File: src/rtl/ram_arbiter_pkg.sv
// Shared types and constants for the two-port RAM arbiter: FSM encoding,
// grant identifiers, RAM control levels and byte-enable constants.
package ram_arbiter_pkg;

  typedef enum logic [1:0] {
    ST_IDLE = 2'd0,
    ST_RD   = 2'd1,
    ST_RMW  = 2'd2,
    ST_ACK  = 2'd3
  } state_t;

  typedef enum logic {
    GRANT_IF = 1'b0,
    GRANT_D  = 1'b1
  } grant_t;

  localparam logic WRITE_ENABLE  = 1'b1;
  localparam logic WRITE_DISABLE = 1'b0;
  localparam logic CHIP_ENABLE   = 1'b1;
  localparam logic CHIP_DISABLE  = 1'b0;

  localparam int                  BE_WIDTH = 4;
  localparam logic [BE_WIDTH-1:0] BE_FULL  = 4'hF;
  localparam logic [BE_WIDTH-1:0] BE_NONE  = 4'h0;

endpackage

File: src/rtl/ram_be_merge.sv
// Byte-lane merge for partial stores: each lane takes the new word where its
// enable is set and keeps the old RAM word otherwise.
module ram_be_merge
  import ram_arbiter_pkg::*;
#(
  parameter int DATA_WIDTH = 32
) (
  input  logic [DATA_WIDTH-1:0] old_word,
  input  logic [DATA_WIDTH-1:0] new_word,
  input  logic [BE_WIDTH-1:0]   be,
  output logic [DATA_WIDTH-1:0] merged_word
);

  localparam int LANE = DATA_WIDTH / BE_WIDTH;

  for (genvar k = 0; k < BE_WIDTH; k++) begin : g_lane
    assign merged_word[k*LANE +: LANE] = be[k] ? new_word[k*LANE +: LANE]
                                               : old_word[k*LANE +: LANE];
  end

endmodule

File: src/rtl/ram_arbiter.sv
// Arbitrates an instruction-fetch port and a data port onto one synchronous
// single-port RAM, with round-robin on collisions and read-modify-write stores.
module ram_arbiter
  import ram_arbiter_pkg::*;
#(
  parameter int ADDR_WIDTH = 32,
  parameter int DATA_WIDTH = 32
) (
  input  logic                  clk_i,
  input  logic                  rst_i,
  input  logic                  if_req_i,
  input  logic [ADDR_WIDTH-1:0] if_addr_i,
  output logic                  if_ack_o,
  output logic [DATA_WIDTH-1:0] if_rdata_o,
  input  logic                  d_req_i,
  input  logic                  d_we_i,
  input  logic [ADDR_WIDTH-1:0] d_addr_i,
  input  logic [DATA_WIDTH-1:0] d_wdata_i,
  input  logic [BE_WIDTH-1:0]   d_be_i,
  output logic                  d_ack_o,
  output logic [DATA_WIDTH-1:0] d_rdata_o,
  output logic                  ram_ce_o,
  output logic                  ram_we_o,
  output logic [ADDR_WIDTH-1:0] ram_addr_o,
  output logic [DATA_WIDTH-1:0] ram_wdata_o,
  input  logic [DATA_WIDTH-1:0] ram_rdata_i
);

  state_t                state, state_nxt;
  grant_t                last_grant;
  logic                  any_req, pick_d;
  logic [ADDR_WIDTH-1:0] if_addr_al, d_addr_al, addr_q;
  logic [DATA_WIDTH-1:0] wdata_q, merged_word;
  logic [BE_WIDTH-1:0]   be_q;

  assign any_req    = if_req_i | d_req_i;
  // On collision the port that did not win last time gets the RAM.
  assign pick_d     = d_req_i & (~if_req_i | (last_grant == GRANT_IF));
  assign if_addr_al = {if_addr_i[ADDR_WIDTH-1:2], 2'b00};
  assign d_addr_al  = {d_addr_i[ADDR_WIDTH-1:2], 2'b00};

  // last_grant doubles as the owner of the access in flight.
  always_ff @(posedge clk_i) begin
    if (!rst_i) begin
      state      <= ST_IDLE;
      last_grant <= GRANT_IF;
    end else begin
      // NOTE: sequential state uses non-blocking assignments so every register
      // samples pre-edge values regardless of statement order.
      state <= state_nxt;
      if (state == ST_IDLE && any_req) last_grant <= pick_d ? GRANT_D : GRANT_IF;
    end
  end

  // NOTE: store operands are pure datapath, qualified by the FSM, so they carry
  // no reset; latching them lets the requester drop its request mid-access.
  always_ff @(posedge clk_i) begin
    if (state == ST_IDLE && pick_d) begin
      addr_q  <= d_addr_al;
      wdata_q <= d_wdata_i;
      be_q    <= d_be_i;
    end
  end

  ram_be_merge #(.DATA_WIDTH(DATA_WIDTH)) u_merge (
    .old_word    (ram_rdata_i),
    .new_word    (wdata_q),
    .be          (be_q),
    .merged_word (merged_word)
  );

  always_comb begin
    // NOTE: a default on every path keeps combinational processes latch-free.
    state_nxt = state;
    case (state)
      ST_IDLE: begin
        if (any_req) begin
          if (!pick_d || !d_we_i)                          state_nxt = ST_RD;
          else if (d_be_i == BE_FULL || d_be_i == BE_NONE) state_nxt = ST_ACK;
          else                                             state_nxt = ST_RMW;
        end
      end
      ST_RD:   state_nxt = ST_IDLE;
      ST_RMW:  state_nxt = ST_ACK;
      ST_ACK:  state_nxt = ST_IDLE;
      default: state_nxt = ST_IDLE;
    endcase
  end

  always_comb begin
    ram_ce_o    = CHIP_DISABLE;
    ram_we_o    = WRITE_DISABLE;
    ram_addr_o  = '0;
    ram_wdata_o = '0;
    if_ack_o    = 1'b0;
    if_rdata_o  = '0;
    d_ack_o     = 1'b0;
    d_rdata_o   = '0;
    if (rst_i) begin
      case (state)
        ST_IDLE: begin
          if (any_req) begin
            if (!pick_d) begin
              ram_ce_o   = CHIP_ENABLE;
              ram_addr_o = if_addr_al;
            end else if (!(d_we_i && d_be_i == BE_NONE)) begin
              // Partial stores start with a plain read of the old word.
              ram_ce_o   = CHIP_ENABLE;
              ram_addr_o = d_addr_al;
              if (d_we_i && d_be_i == BE_FULL) begin
                ram_we_o    = WRITE_ENABLE;
                ram_wdata_o = d_wdata_i;
              end
            end
          end
        end
        ST_RD: begin
          if (last_grant == GRANT_D) begin
            d_ack_o   = 1'b1;
            d_rdata_o = ram_rdata_i;
          end else begin
            if_ack_o   = 1'b1;
            if_rdata_o = ram_rdata_i;
          end
        end
        ST_RMW: begin
          ram_ce_o    = CHIP_ENABLE;
          ram_we_o    = WRITE_ENABLE;
          ram_addr_o  = addr_q;
          ram_wdata_o = merged_word;
        end
        ST_ACK:  d_ack_o = 1'b1;
        default: ;
      endcase
    end
  end

endmodule

File: config.mk
export PLATFORM = ihp-sg13g2
export DESIGN_NAME = ram_arbiter
export DESIGN_NICKNAME = d
export VERILOG_FILES = /design/src/rtl/ram_arbiter_pkg.sv /design/src/rtl/ram_be_merge.sv /design/src/rtl/ram_arbiter.sv
export SDC_FILE = /design/constraint.sdc
export NUM_CORES = 1
export LEC_CHECK = 0
export BUFFER_PORTS_ARGS = -buffer_cell sg13g2_buf_4
export CORE_ASPECT_RATIO = 1.75
export CORE_UTILIZATION = 37
export DETAILED_ROUTE_END_ITERATION = 7
export HOLD_SLACK_MARGIN = 0.03
export MAX_ROUTING_LAYER = Metal4
export PLACE_DENSITY = 0.71
export SYNTH_ARGS = -nofsm -noshare
export SYNTH_HDL_FRONTEND = slang
export SYNTH_SLANG_ARGS = --single-unit
File: constraint.sdc
create_clock -name clk_i -period 1 [get_ports clk_i]
set_clock_uncertainty 0.1 [all_clocks]
set_input_delay 0 -clock clk_i [delete_from_list [all_inputs] [get_ports clk_i]]
set_output_delay 0 -clock clk_i [all_outputs]
set_load 0.05 [all_outputs]
==> summary.txt, run 1 <==
Global routing
  – Largest net degree at the start of global routing: 17
  – Number of antenna violations at the first check in global routing: 0
  – Total gr overflow: 0
  – Aggregate global-route resource usage: between 15 and 20%
  – Global-route wire length before repair: 46400 µm
  – Number of global-route vias before repair: between 6000 and 7000

Detailed routing
  – Detailed-route wire length: 31600 µm
  – Routed Metal3 length: 12600 µm
  – Per-cell via count in the routed design: roughly 5.7
  – Wire per inst: 30.4 µm
  – Metal2 wire length: approximately 18000 µm
  – Wire length on Metal4: 1390 µm
  – Remaining routing DRC violations: 0
  – Via count of the routed design: 5935
  – Initial DRC Count: 360
  – First drt pass iteration count: 5
  – Count of nets left with antenna violations after detail routing: 0

STA
  – Tmin final: 1.51 ns
  – Timing-limited maximum frequency: around 660 MHz
  – Transition time of the tightest slew-check pin: 0.229 ns
  – Number of max-fanout violations in the final report: 1
  – Number of max-slew violations in the final report: 0
  – Least setup slack across all paths after layout: -0.506 ns
  – Max-Slew Margin vs Limit: 90.9%
  – Period utilisation layout: 151%
  – Endpoints failing hold: 0
  – Endpoints failing setup: 196
  – RSZ-0062 raised after global routing: true

Power
  – Power density over cell area: 633 mW/mm²
  – Int Pwr: 8.66 mW
  – Power consumption: 11.3 mW
  – Share of total power in sequential cells: 42.3%
  – Reported net switching power: 2.63 mW
  – Share of power burned in combinational logic: 27.3%
  – Max VDD drop: 9.67 mV
  – Net Sw Frac: 23.3%
  – Clock power frac: 30.5%
  – P_leak: roughly 570 nW

Critical path
  – RR Startpoint: state[1]$_SDFFE_PN0P_
  – R2r setup slk: -0.16 ns
  – Number of cell instances on the worst register-to-register path: 7
  – Worst setup EP type: output port
  – WP data arrival: 1.41 ns
  – Biggest fanout along the worst timing path: 6
  – CP startpoint kind: flop
  – Required time of the worst setup path: 0.90 ns
  – Capture point of the worst reg-to-reg path: addr_q[12]$_DFFE_PP_
  – Critical setup path kind: reg -> out

Synth
  – Top post-synthesis cells by area: dfrbpq_1 (40%), mux2_1 (14%), and2_1 (7.0%), a221oi_1 (5.1%), a21o_1 (4.8%)
  – Cell Area, Synth: 0.00847 mm²
  – Part of the Yosys area used for sequential elements: 39.9%
  – Distinct cells, synth: 28
  – Fraction of post-synthesis cell area in the top cell type by area: about two fifths
  – Flop and latch count out of synthesis: 69
  – Post-synthesis area per instance: about 16 µm²
  – Cell count after synthesis: about 540
  – Number of warning messages in the yosys log: 1
  – Cell accounting for the most synthesized area: dfrbpq_1

Run status
  – Failing checks: fanout limit, setup timing
  – Run status: finished with violations

Floorplan
  – DIE HEIGHT: 235 µm
  – Site row count: 52
  – Placeable core area: about 0.022 mm²
  – Area of the die: 0.0351 mm²
  – Die width: between 100 and 150 µm
  – Effective utilization at floorplan: 37.9%
  – # Taps: 0
  – Number of placed I/O pins: 269

Clock network
  – Clock tree from TritonCTS: done
  – Clock buffer count from CTS: 17
  – Clock-pin slew of the registers on the worst-case setup and hold paths: 0.03 ns
  – Maximum clock path buffer count: 2
  – Cell chosen for the clock root: buf_8
  – Clock Latency Late Sink: 0.30 ns
  – Clk sink count: 69
  – CTS H-Tree Depth: 4

Cells and area
  – Share of post-route cells with drive strength above 1: about 43%
  – Final design utilization: 79.7%
  – Net count, final: around 1200
  – Antenna cell count: 0
  – Number of fill cells in the layout: 744
  – Area added between synthesis and finish: 110%

Hold path
  – Worst Hold Launch: rst_i
  – Cells on Worst Hold Path: 5
  – Class of the tightest hold or removal check: in -> reg
  – Endpoint with the worst hold slack: state[0]$_SDFFE_PN0P_

Placement
  – Last weighted congestion value of the routability-driven placer: ~0.78
  – Port Buffer Count: between 200 and 300
  – HPWL after detailed placement: 22800 µm

Flow run
  – Max-capacitance violation count: 0
## final cells by class
| class | instances | area [µm²] | area share [%] |
|---|---|---|---|
| clock buffer | 17 | 749 | 4.20 |
| clock inverter | 11 | 59.9 | 0.336 |
| inverter | 35 | 191 | 1.07 |
| multi-input combinational | 378 | 4520 | 25.3 |
| sequential | 69 | 3390 | 19.0 |
| tie | 71 | 515 | 2.89 |
| timing repair buffer | 461 | 8410 | 47.2 |
## critical path: stages (launching register included)
cell and delay, ns:
dfrbpq_2 0.19, buf_2 0.08, nor2b_2 0.07, buf_8 0.09
buf_16 0.07, buf_16 0.06, a22oi_1 0.09, a221oi_1 0.25
buf_4 0.20
## cells in the mapped netlist
library cell,n
dfrbpq_1,69
and2_1,65
nand2_1,4
nor3_1,2
buf_4,1
nor4_1,1
nand4_1,1
buf_1,30
nor2_1,33
nor3_2,2
a21o_1,32
or2_1,1
nand3_1,33
nor2_2,2
buf_8,8
nor2b_1,35
a21oi_1,37
inv_1,35
and4_1,1
mux2_1,66
nor4_2,1
tielo,1
a22oi_1,30
nand2_2,1
buf_2,14
tiehi,1
a221oi_1,30
nand2b_1,1
## metal layers
layer   GRT usage (%)  up-vias  share of wire, %
Metal5              -        -                 0
Metal4          0.372        0               4.4
Metal3           16.5      210                40
Metal2           32.7     2848                56
Metal1              -     2877                 -
## sequential cells by signal (all words and copies together), names as in the netlist
name and flops:
last_grant 1, addr_q 30, state 2, be_q 4, wdata_q 32
## kinds of logic after synthesis
group | after synthesis | share of synthesized area [%]
AND/OR/NAND/NOR | 183 | 19.3
AO/OA/AOI/OAI | 129 | 17.7
buffers and inverters | 88 | 8.72
flip-flops | 69 | 39.9
multiplexers | 66 | 14.1
other | 2 | 0.171
## placed cells by master (no fill, tap or decap), drive strengths merged, types with 2 or more instances in the layout
cell type | synthesis | routed
buf | 53 | 409
tiehi | 1 | 69
dlygate4sd3 | 0 | 69
dfrbpq | 69 | 69
mux2 | 66 | 66
and2 | 65 | 65
inv | 35 | 46
a21oi | 37 | 37
nor2b | 35 | 35
nor2 | 35 | 35
nand3 | 33 | 33
a21o | 32 | 32
a22oi | 30 | 30
a221oi | 30 | 30
nand2 | 5 | 5
nor3 | 4 | 4
tielo | 1 | 2
nor4 | 2 | 2
## power by group through the flow
stage | combinational (mW) | clock, mW | sequential, mW
3_3_place_gp | 2.26 | 0 | 4.76
2_1_floorplan | 1.51 | 0 | 4.66
5_1_grt | 3.26 | 3.61 | 4.82
3_5_place_dp | 2.33 | 0 | 4.79
6_report | 3.08 | 3.44 | 4.77
4_1_cts | 2.90 | 3.50 | 4.77
## per-stage QoR
step	hold slack (ns)	worst slack [ns]	std cells	setup TNS, ns	area [µm²]
finish	0.0408	-0.506	1042	-55.48	17800
global route	0.0431	-0.580	1042	-68.53	17800
CTS	0.00496	-0.406	1028	-51.60	17400
detailed placement	0.0775	-0.155	910	-15.36	13600
global placement	0.0726	-0.111	910	-10.34	13600
floorplan	-0.0125	-0.250	606	-8.84	9270
## worst max path at each step
stage	end	from
finish	ram_addr_o[8]	state[0]$_SDFFE_PN0P_
global route	ram_addr_o[8]	state[0]$_SDFFE_PN0P_
CTS	ram_addr_o[10]	state[0]$_SDFFE_PN0P_
detailed placement	ram_addr_o[30]	state[1]$_SDFFE_PN0P_
global placement	ram_addr_o[30]	state[1]$_SDFFE_PN0P_
floorplan	ram_addr_o[10]	state[1]$_SDFFE_PN0P_
## repair_timing
item,CTS,global route
pin swaps,99,24
setup buffers,25,20
gates cloned,0,0
hold buffers,69,0
endpoints found under the hold margin,69,0
gates resized for setup,179,50
endpoints found under the setup margin,194,197
Power figures use the tool's default switching activity.
==> inputs of run 2 (changes only) <==
--- a/config.mk
+++ b/config.mk
@@ -5,13 +5,14 @@
 export SDC_FILE = /design/constraint.sdc
 export NUM_CORES = 1
 export LEC_CHECK = 0
+export ABC_AREA = 1
 export BUFFER_PORTS_ARGS = -buffer_cell sg13g2_buf_4
 export CORE_ASPECT_RATIO = 1.75
-export CORE_UTILIZATION = 37
+export CORE_UTILIZATION = 40
 export DETAILED_ROUTE_END_ITERATION = 7
 export HOLD_SLACK_MARGIN = 0.03
 export MAX_ROUTING_LAYER = Metal4
-export PLACE_DENSITY = 0.71
+export PLACE_DENSITY = 0.75
 export SYNTH_ARGS = -nofsm -noshare
 export SYNTH_HDL_FRONTEND = slang
 export SYNTH_SLANG_ARGS = --single-unit
==> summary.txt, run 2 <==
Synth
  – Post-synthesis area per instance: 12.3 µm² (-22%)
  – Top FF cell, synth: dfrbpq_1
  – Flop and latch count out of synthesis: 69 (unchanged)
  – Part of the Yosys area used for sequential elements: 38.4% (-1.5 points)
  – Simple-gate share of the synthesized area: 26.6% (+7.3 points)
  – Share of the synthesized area in compound gates (AO/OA/AOI/OAI): 17.6% (-0.12 points)
  – Top post-synthesis cells by area: dfrbpq_1 (38%), a21oi_1 (13%), nand2_1 (11%), nor2_1 (8.6%), nand3_1 (6.5%)
  – Cell Area, Synth: 0.00880 mm² (+3.9%)
  – Dominant combinational cell family by area after synthesis: simple AND/OR/NAND/NOR gates
  – Fraction of post-synthesis cell area in the top cell type by area: 38.4% (-1.5 points)
  – Share of the synthesized netlist area taken by xor and xnor gates: 0% (unchanged)
  – Distinct cells, synth: 21 (-25%)
  – Share of cell area taken by muxes after synthesis: 6.19% (-8.0 points)
  – Most frequently used cell type in the post-synthesis netlist: nand2_1
  – Most frequent cells after synthesis: nand2_1 (132), a21oi_1 (130), nor2_1 (104), inv_1 (75), dfrbpq_1 (69)
  – Cell count after synthesis: 715 (+33%)
  – Cell accounting for the most synthesized area: dfrbpq_1
  – Number of warning messages in the yosys log: 1 (unchanged)

STA
  – Endpoints failing hold: 0 (unchanged)
  – Transition time of the tightest slew-check pin: 0.241 ns (+0.0126 ns)
  – Tmin final: 1.42 ns (-0.0864 ns)
  – Period utilisation layout: 142% (-8.6 points)
  – Max-Slew Margin vs Limit: 90.4% (-0.50 points)
  – Number of max-fanout violations in the final report: 1 (unchanged)
  – Timing-limited maximum frequency: 704 MHz (+6.1%)
  – Number of max-slew violations in the final report: 0 (unchanged)
  – Least setup slack across all paths after layout: -0.420 ns (+0.0864 ns)
  – Endpoints failing setup: 192 (-2.0%)
  – RSZ-0062 raised after global routing: true

Critical path
  – CP startpoint kind: flop
  – Worst setup EP type: output port
  – WP data arrival: 1.32 ns (-0.09 ns)
  – Critical setup path kind: reg -> out
  – Biggest fanout along the worst timing path: 8 (+2)
  – Required time of the worst setup path: 0.90 ns (about the same)

Detailed routing
  – Metal2 wire length: 20200 µm (+14%)
  – Detailed-route wire length: 38100 µm (+20%)
  – Via count of the routed design: 7135 (+20%)
  – Initial DRC Count: 586 (+63%)
  – First drt pass iteration count: 5 (unchanged)
  – Wire length on Metal4: 3260 µm (+140%)
  – Routed Metal3 length: 14700 µm (+17%)
  – Wire per inst: 31.2 µm (+2.7%)
  – Top layer used by detailed routing: Metal4
  – Per-cell via count in the routed design: 5.83 (+2.4%)
  – Remaining routing DRC violations: 0 (unchanged)
  – Count of nets left with antenna violations after detail routing: 0 (unchanged)

Cells and area
  – Net count, final: 1351 (+15%)
  – Number of fill cells in the layout: 550 (-26%)
  – Max reg flops: 32 (unchanged)
  – Share of post-route cells with drive strength above 1: 50.6% (+7.1 points)
  – Final standard cell area without fillers: 0.0193 mm² (+8.2%)
  – Commonest non-fill, non-tap cell in the layout: buf_8
  – Antenna cell count: 0 (unchanged)
  – Final design utilization: 89.5% (+9.8 points)
  – Top library cells by usage in the layout, fill and taps aside: buf_8 (168), buf_4 (149), nand2_2 (86)
  – Post-route insts no fill: 1223 (+17%)
  – Area added between synthesis and finish: 119%
  – Largest registers: wdata_q: 32 flops, addr_q: 30 flops, be_q: 4 flops
  – Register with the most flip-flops: wdata_q

Clock network
  – Clk sink count: 69 (unchanged)
  – Clock tree from TritonCTS: done
  – Clock-pin slew of the registers on the worst-case setup and hold paths: 0.03 ns (about the same)
  – Cell chosen for the clock root: buf_8
  – Clock buffer count from CTS: 17 (unchanged)
  – CTS H-Tree Depth: 4 (unchanged)
  – Maximum clock path buffer count: 2 (unchanged)
  – Clock Latency Late Sink: 0.29 ns (about the same)

Global routing
  – Largest net degree at the start of global routing: 17 (unchanged)
  – Number of global-route vias before repair: 6890 (+13%)
  – Aggregate global-route resource usage: 18.8% (+2.3 points)
  – Global-route wire length before repair: 52000 µm (+12%)
  – Number of antenna violations at the first check in global routing: 0 (unchanged)
  – Total gr overflow: 0 (unchanged)

Floorplan
  – Area of the die: 0.0340 mm² (-3.2%)
  – Placeable core area: 0.0216 mm² (-3.6%)
  – Die width: 147 µm (-1.5%)
  – Effective utilization at floorplan: 40.8% (+2.9 points)
  – Site row count: 51 (-1.9%)
  – # Taps: 0 (unchanged)
  – Number of placed I/O pins: 269 (unchanged)
  – DIE HEIGHT: 231 µm (-1.7%)

Power
  – Clock power frac: 29.8% (-0.7 points)
  – Share of power burned in combinational logic: 30.2% (+2.9 points)
  – Max VDD drop: 26.0 mV (+170%)
  – P_leak: 455 nW (-20%)
  – Int Pwr: 8.64 mW (-0.18%)
  – Share of total power in sequential cells: 40.0% (-2.3 points)
  – Reported net switching power: 2.97 mW (+13%)
  – Net Sw Frac: 25.6% (+2.3 points)
  – Power density over cell area: 602 mW/mm² (-4.9%)

Placement
  – Cell Count Post-Placement: 1105 (+21%)
  – HPWL after detailed placement: 23300 µm (+2.3%)
  – Last weighted congestion value of the routability-driven placer: 0.731 (-6.2%)
  – Pre-CTS setup slack: -0.0833 ns (+0.0716 ns)
  – Placement-stage cell area: 0.0148 mm² (+9.0%)
  – Port Buffer Count: 262 (unchanged)

Run status
  – Run status: finished with violations
  – Failing checks: fanout limit, setup timing

Flow run
  – Max-capacitance violation count: 0 (unchanged)

Hold path
  – Class of the tightest hold or removal check: in -> reg
## run 2: power by group through the flow
stage	Combinational [mW]	Sequential (mW)	Clock (mW)
6_report	3.51	4.65	3.46
5_1_grt	3.69	4.68	3.60
4_1_cts	3.08	4.62	3.45
3_5_place_dp	2.56	4.64	0
3_3_place_gp	2.53	4.63	0
2_1_floorplan	1.45	4.56	0
## run 2: critical path, stage by stage, from the launching register on
cell	delay, ns
dfrbpq_2	0.20
nor2_2	0.08
nand2_2	0.08
nor2b_2	0.11
buf_8	0.13
buf_16	0.08
nand3_1	0.11
a21oi_2	0.12
buf_8	0.12
## run 2: routing by layer
layer / up-vias / GRT usage (%)
Metal5: - / -
Metal4: 0 / 1.59
Metal3: 461 / 18.2
Metal1: 3312 / -
Metal2: 3362 / 36.8
## run 2: final timing paths
| check | startpoint | end | slack (ns) | cells past startpoint |
|---|---|---|---|---|
| hold reg to reg | wdata_q[31]$_DFFE_PP_ | wdata_q[31]$_DFFE_PP_ | 0.20 | 2 |
| setup / recovery | state[1]$_SDFFE_PN0P_ | ram_wdata_o[20] | -0.42 | 8 |
| hold / removal | d_req_i | last_grant$_SDFFE_PN0P_ | 0.03 | 6 |
| setup reg to reg | last_grant$_SDFFE_PN0P_ | wdata_q[13]$_DFFE_PP_ | -0.18 | 7 |
## run 2: final cells by class
| type | instances | area [µm²] | area share [%] |
|---|---|---|---|
| clock buffer | 17 | 749 | 3.88 |
| inverter | 76 | 443 | 2.29 |
| timing repair buffer | 475 | 8710 | 45.1 |
| sequential | 69 | 3390 | 17.5 |
| multi-input combinational | 504 | 5430 | 28.2 |
| clock inverter | 11 | 59.9 | 0.310 |
| tie | 71 | 515 | 2.67 |
## run 2: what timing repair did
item / CTS / global route
pin swaps: 29 / 65
hold buffers: 72 / 0
setup buffers: 6 / 15
resized for setup: 182 / 145
setup endpoints to repair: 177 / 192
endpoints found under the hold margin: 69 / 0
## run 2: logic make-up (layout without fill, tap and decap cells)
family                 count (synthesis)  in the layout
other                                  2             71
multiplexers                          30             30
buffers and inverters                140            579
AO/OA/AOI/OAI                        170            170
AND/OR/NAND/NOR                      304            304
flip-flops                            69             69
## run 2: metrics by stage
step | setup TNS [ns] | power [mW] | hold WS (ns)
CTS | -40.21 | 11.2 | -0.0433
finish | -46.76 | 11.6 | 0.0301
detailed placement | -3.86 | 7.21 | 0.0864
global placement | -2.90 | 7.15 | 0.0825
floorplan | -1.62 | 6.00 | 0.0141
global route | -62.23 | 12.0 | 0.0379
==> inputs of run 3 (changes only) <==
--- a/config.mk
+++ b/config.mk
@@ -5,14 +5,15 @@
 export SDC_FILE = /design/constraint.sdc
 export NUM_CORES = 1
 export LEC_CHECK = 0
-export ABC_AREA = 1
+export ABC_AREA = 0
 export BUFFER_PORTS_ARGS = -buffer_cell sg13g2_buf_4
 export CORE_ASPECT_RATIO = 1.75
 export CORE_UTILIZATION = 40
 export DETAILED_ROUTE_END_ITERATION = 7
 export HOLD_SLACK_MARGIN = 0.03
 export MAX_ROUTING_LAYER = Metal4
-export PLACE_DENSITY = 0.75
+export PLACE_DENSITY = 0.76
+export SKIP_CTS_REPAIR_TIMING = 1
 export SYNTH_ARGS = -nofsm -noshare
 export SYNTH_HDL_FRONTEND = slang
 export SYNTH_SLANG_ARGS = --single-unit
==> summary.txt, run 3 (synthesis results as in run 1) <==
Global routing
  – Aggregate global-route resource usage: 15.4% (-3.4 points)
  – Global routing usage on Metal4: 0.422% (-1.2 points)
  – Global-route wire length before repair: 40200 µm (-23%)
  – Largest net degree at the start of global routing: 17 (unchanged)
  – Total gr overflow: 0 (unchanged)
  – Global routing Metal3 resource utilization: 15.0% (-3.2 points)
  – Routing layer with the top usage in global route: Metal2
  – Number of global-route vias before repair: 5341 (-22%)
  – Fraction of Metal2 tracks used by global routing: 30.9% (-5.9 points)
  – Number of antenna violations at the first check in global routing: 0 (unchanged)

Clock network
  – Clk sink count: 69 (unchanged)
  – Clock tree from TritonCTS: done
  – Clock buffer count from CTS: 17 (unchanged)
  – Clock Latency Late Sink: 0.30 ns (about the same)
  – CTS H-Tree Depth: 4 (unchanged)
  – Maximum clock path buffer count: 2 (unchanged)
  – Cell chosen for the clock root: buf_8
  – Clock-pin slew of the registers on the worst-case setup and hold paths: 0.03 ns (about the same)

Power
  – P_leak: 460 nW (+0.92%)
  – Clock power frac: 30.5% (+0.7 points)
  – Share of power burned in combinational logic: 27.7% (-2.5 points)
  – Net Sw Frac: 24.4% (-1.2 points)
  – Max VDD drop: 21.0 mV (-19%)
  – Int Pwr: 8.69 mW (+0.54%)
  – Reported net switching power: 2.80 mW (-5.8%)
  – Power density over cell area: 644 mW/mm² (+7.0%)
  – Power consumption: 11.5 mW (-1.1%)
  – Share of total power in sequential cells: 41.8% (+1.8 points)

Floorplan
  – Effective utilization at floorplan: 40.9% (+0.14 points)
  – # Taps: 0 (unchanged)
  – Placeable core area: 0.0207 mm² (-4.1%)
  – DIE HEIGHT: 227 µm (-1.6%)
  – Number of placed I/O pins: 269 (unchanged)
  – Site row count: 50 (-2.0%)
  – Area of the die: 0.0330 mm² (-3.0%)
  – Die width: 145 µm (-1.4%)

Critical path
  – Required time of the worst setup path: 0.90 ns (about the same)
  – CP Buf/Inv Count: 4 (+1)
  – WP data arrival: 1.53 ns (+0.21 ns)
  – Critical setup path kind: reg -> out
  – Cell-by-cell trace of the critical path: buf_1, nor2_2, nand3_1, nor2_2, buf_8, buf_16, a21o_2, buf_8
  – Cell class contributing the biggest share of worst-path delay: simple AND/OR/NAND/NOR gates
  – CP startpoint kind: flop
  – R2r setup slk: -0.40 ns (-0.22 ns)
  – Biggest fanout along the worst timing path: 8 (unchanged)
  – Cell at the slowest stage of the critical path: nand3_1
  – Delay contributed by the slowest stage of the critical path: 0.22 ns (+0.02 ns)
  – Worst setup EP type: output port

Placement
  – HPWL after detailed placement: 22900 µm (-1.5%)
  – Cell Count Post-Placement: 920 (-17%)
  – Pre-CTS setup slack: -0.206 ns (-0.123 ns)
  – Last weighted congestion value of the routability-driven placer: 0.769 (+5.2%)
  – Port Buffer Count: 262 (unchanged)
  – Placement-stage cell area: 0.0138 mm² (-6.6%)

Detailed routing
  – Remaining routing DRC violations: 0 (unchanged)
  – Wire per inst: 34.7 µm (+11%)
  – Via count of the routed design: 6326 (-11%)
  – Detailed-route wire length: 35800 µm (-6.1%)
  – Count of nets left with antenna violations after detail routing: 0 (unchanged)
  – First drt pass iteration count: 5 (unchanged)
  – Per-cell via count in the routed design: 6.14 (+5.2%)
  – Initial DRC Count: 517 (-12%)

Cells and area
  – Post-route insts no fill: 1031 (-16%)
  – Commonest non-fill, non-tap cell in the layout: buf_4
  – Max reg flops: 32 (unchanged)
  – Final standard cell area without fillers: 0.0178 mm² (-7.5%)
  – Number of fill cells in the layout: 624 (+13%)
  – Largest registers: wdata_q: 32 flops, addr_q: 30 flops, be_q: 4 flops
  – Area added between synthesis and finish: 111%
  – Register with the most flip-flops: wdata_q
  – Footprint of the multi-input gates: 0.00449 mm² (-17%)
  – Net count, final: 1159 (-14%)
  – Top library cells by usage in the layout, fill and taps aside: buf_4 (168), buf_8 (153), tiehi (69), dlygate4sd3_1 (69)
  – Share of post-route cells with drive strength above 1: 42.4% (-8.2 points)
  – Antenna cell count: 0 (unchanged)
  – Final design utilization: 86.3% (-3.2 points)
  – Seq. cell area: 0.00339 mm² (unchanged)

Run status
  – Failing checks: fanout limit, setup timing
  – Run status: finished with violations

STA
  – Timing-limited maximum frequency: 615 MHz (-13%)
  – Number of max-fanout violations in the final report: 1 (unchanged)
  – Number of max-slew violations in the final report: 0 (unchanged)
  – Endpoints failing hold: 0 (unchanged)
  – Transition time of the tightest slew-check pin: 0.232 ns (-0.00881 ns)
  – RSZ-0062 raised after global routing: true
  – Max-Slew Margin vs Limit: 90.7% (+0.35 points)
  – Period utilisation layout: 163% (+21 points)
  – Endpoints failing setup: 198 (+3.1%)
  – Least setup slack across all paths after layout: -0.627 ns (-0.208 ns)
  – Tmin final: 1.63 ns (+0.208 ns)

Flow run
  – Max-capacitance violation count: 0 (unchanged)

Hold path
  – Class of the tightest hold or removal check: in -> reg
## run 3: changes by cell type in the layout (fill, tap and decap cells not counted), moves of 36 or more
cell     change
a21oi_2     -78
and2_1      +53
inv_1       -37
mux2_1      +36
nand2_1     -45
nand2_2     -82
nor2_2      -56
o21ai_1     -38
## run 3: power groups by stage
| stage | clock [mW] | combinational, mW | sequential, mW |
|---|---|---|---|
| after floorplan | 0 | 1.51 | 4.66 |
| after global routing | 3.66 | 3.35 | 4.85 |
| final | 3.50 | 3.19 | 4.80 |
| after global placement | 0 | 2.33 | 4.76 |
| after detailed placement | 0 | 2.40 | 4.79 |
| after CTS | 3.49 | 2.42 | 4.77 |
## run 3: cell type report
class,instances,area share [%]
Clock buffer,17,4.20
Clock inverter,11,0.336
Inverter,35,1.13
Multi-Input combinational cell,378,25.2
Sequential cell,69,19.0
Tie cell,71,2.89
Timing Repair Buffer,450,47.3
## run 3: stage by stage
stage / TNS, ns / hold WS, ns
6_report: -76.78 / 0.0508
5_1_grt: -90.10 / 0.0611
4_1_cts: -60.62 / -0.228
3_5_place_dp: -16.42 / 0.0767
3_3_place_gp: -11.89 / 0.0732
2_1_floorplan: -8.84 / -0.0125
## run 3: final timing paths
path	from	endpoint	depth (start not counted)
setup reg to reg	state[0]$_SDFFE_PN0P_	wdata_q[24]$_DFFE_PP_	8
hold reg to reg	wdata_q[18]$_DFFE_PP_	wdata_q[18]$_DFFE_PP_	1
setup / recovery	state[0]$_SDFFE_PN0P_	ram_wdata_o[27]	8
hold / removal	d_req_i	state[1]$_SDFFE_PN0P_	5
## run 3: worst register-to-register path: stages, from the launching register on
cell and delay (ns):
dfrbpq_2 0.20, buf_1 0.10, nor2_2 0.09, nand3_1 0.22
buf_1 0.15, buf_8 0.10, buf_16 0.09, buf_16 0.08
mux2_1 0.14
## run 3: metal layers
metal | vias up | routed length, µm | part of all wire (%)
Metal1 | 2851 | - | -
Metal2 | 3028 | 20000 | 56
Metal3 | 447 | 12700 | 35
Metal4 | 0 | 3090 | 8.6
Metal5 | - | 0 | 0
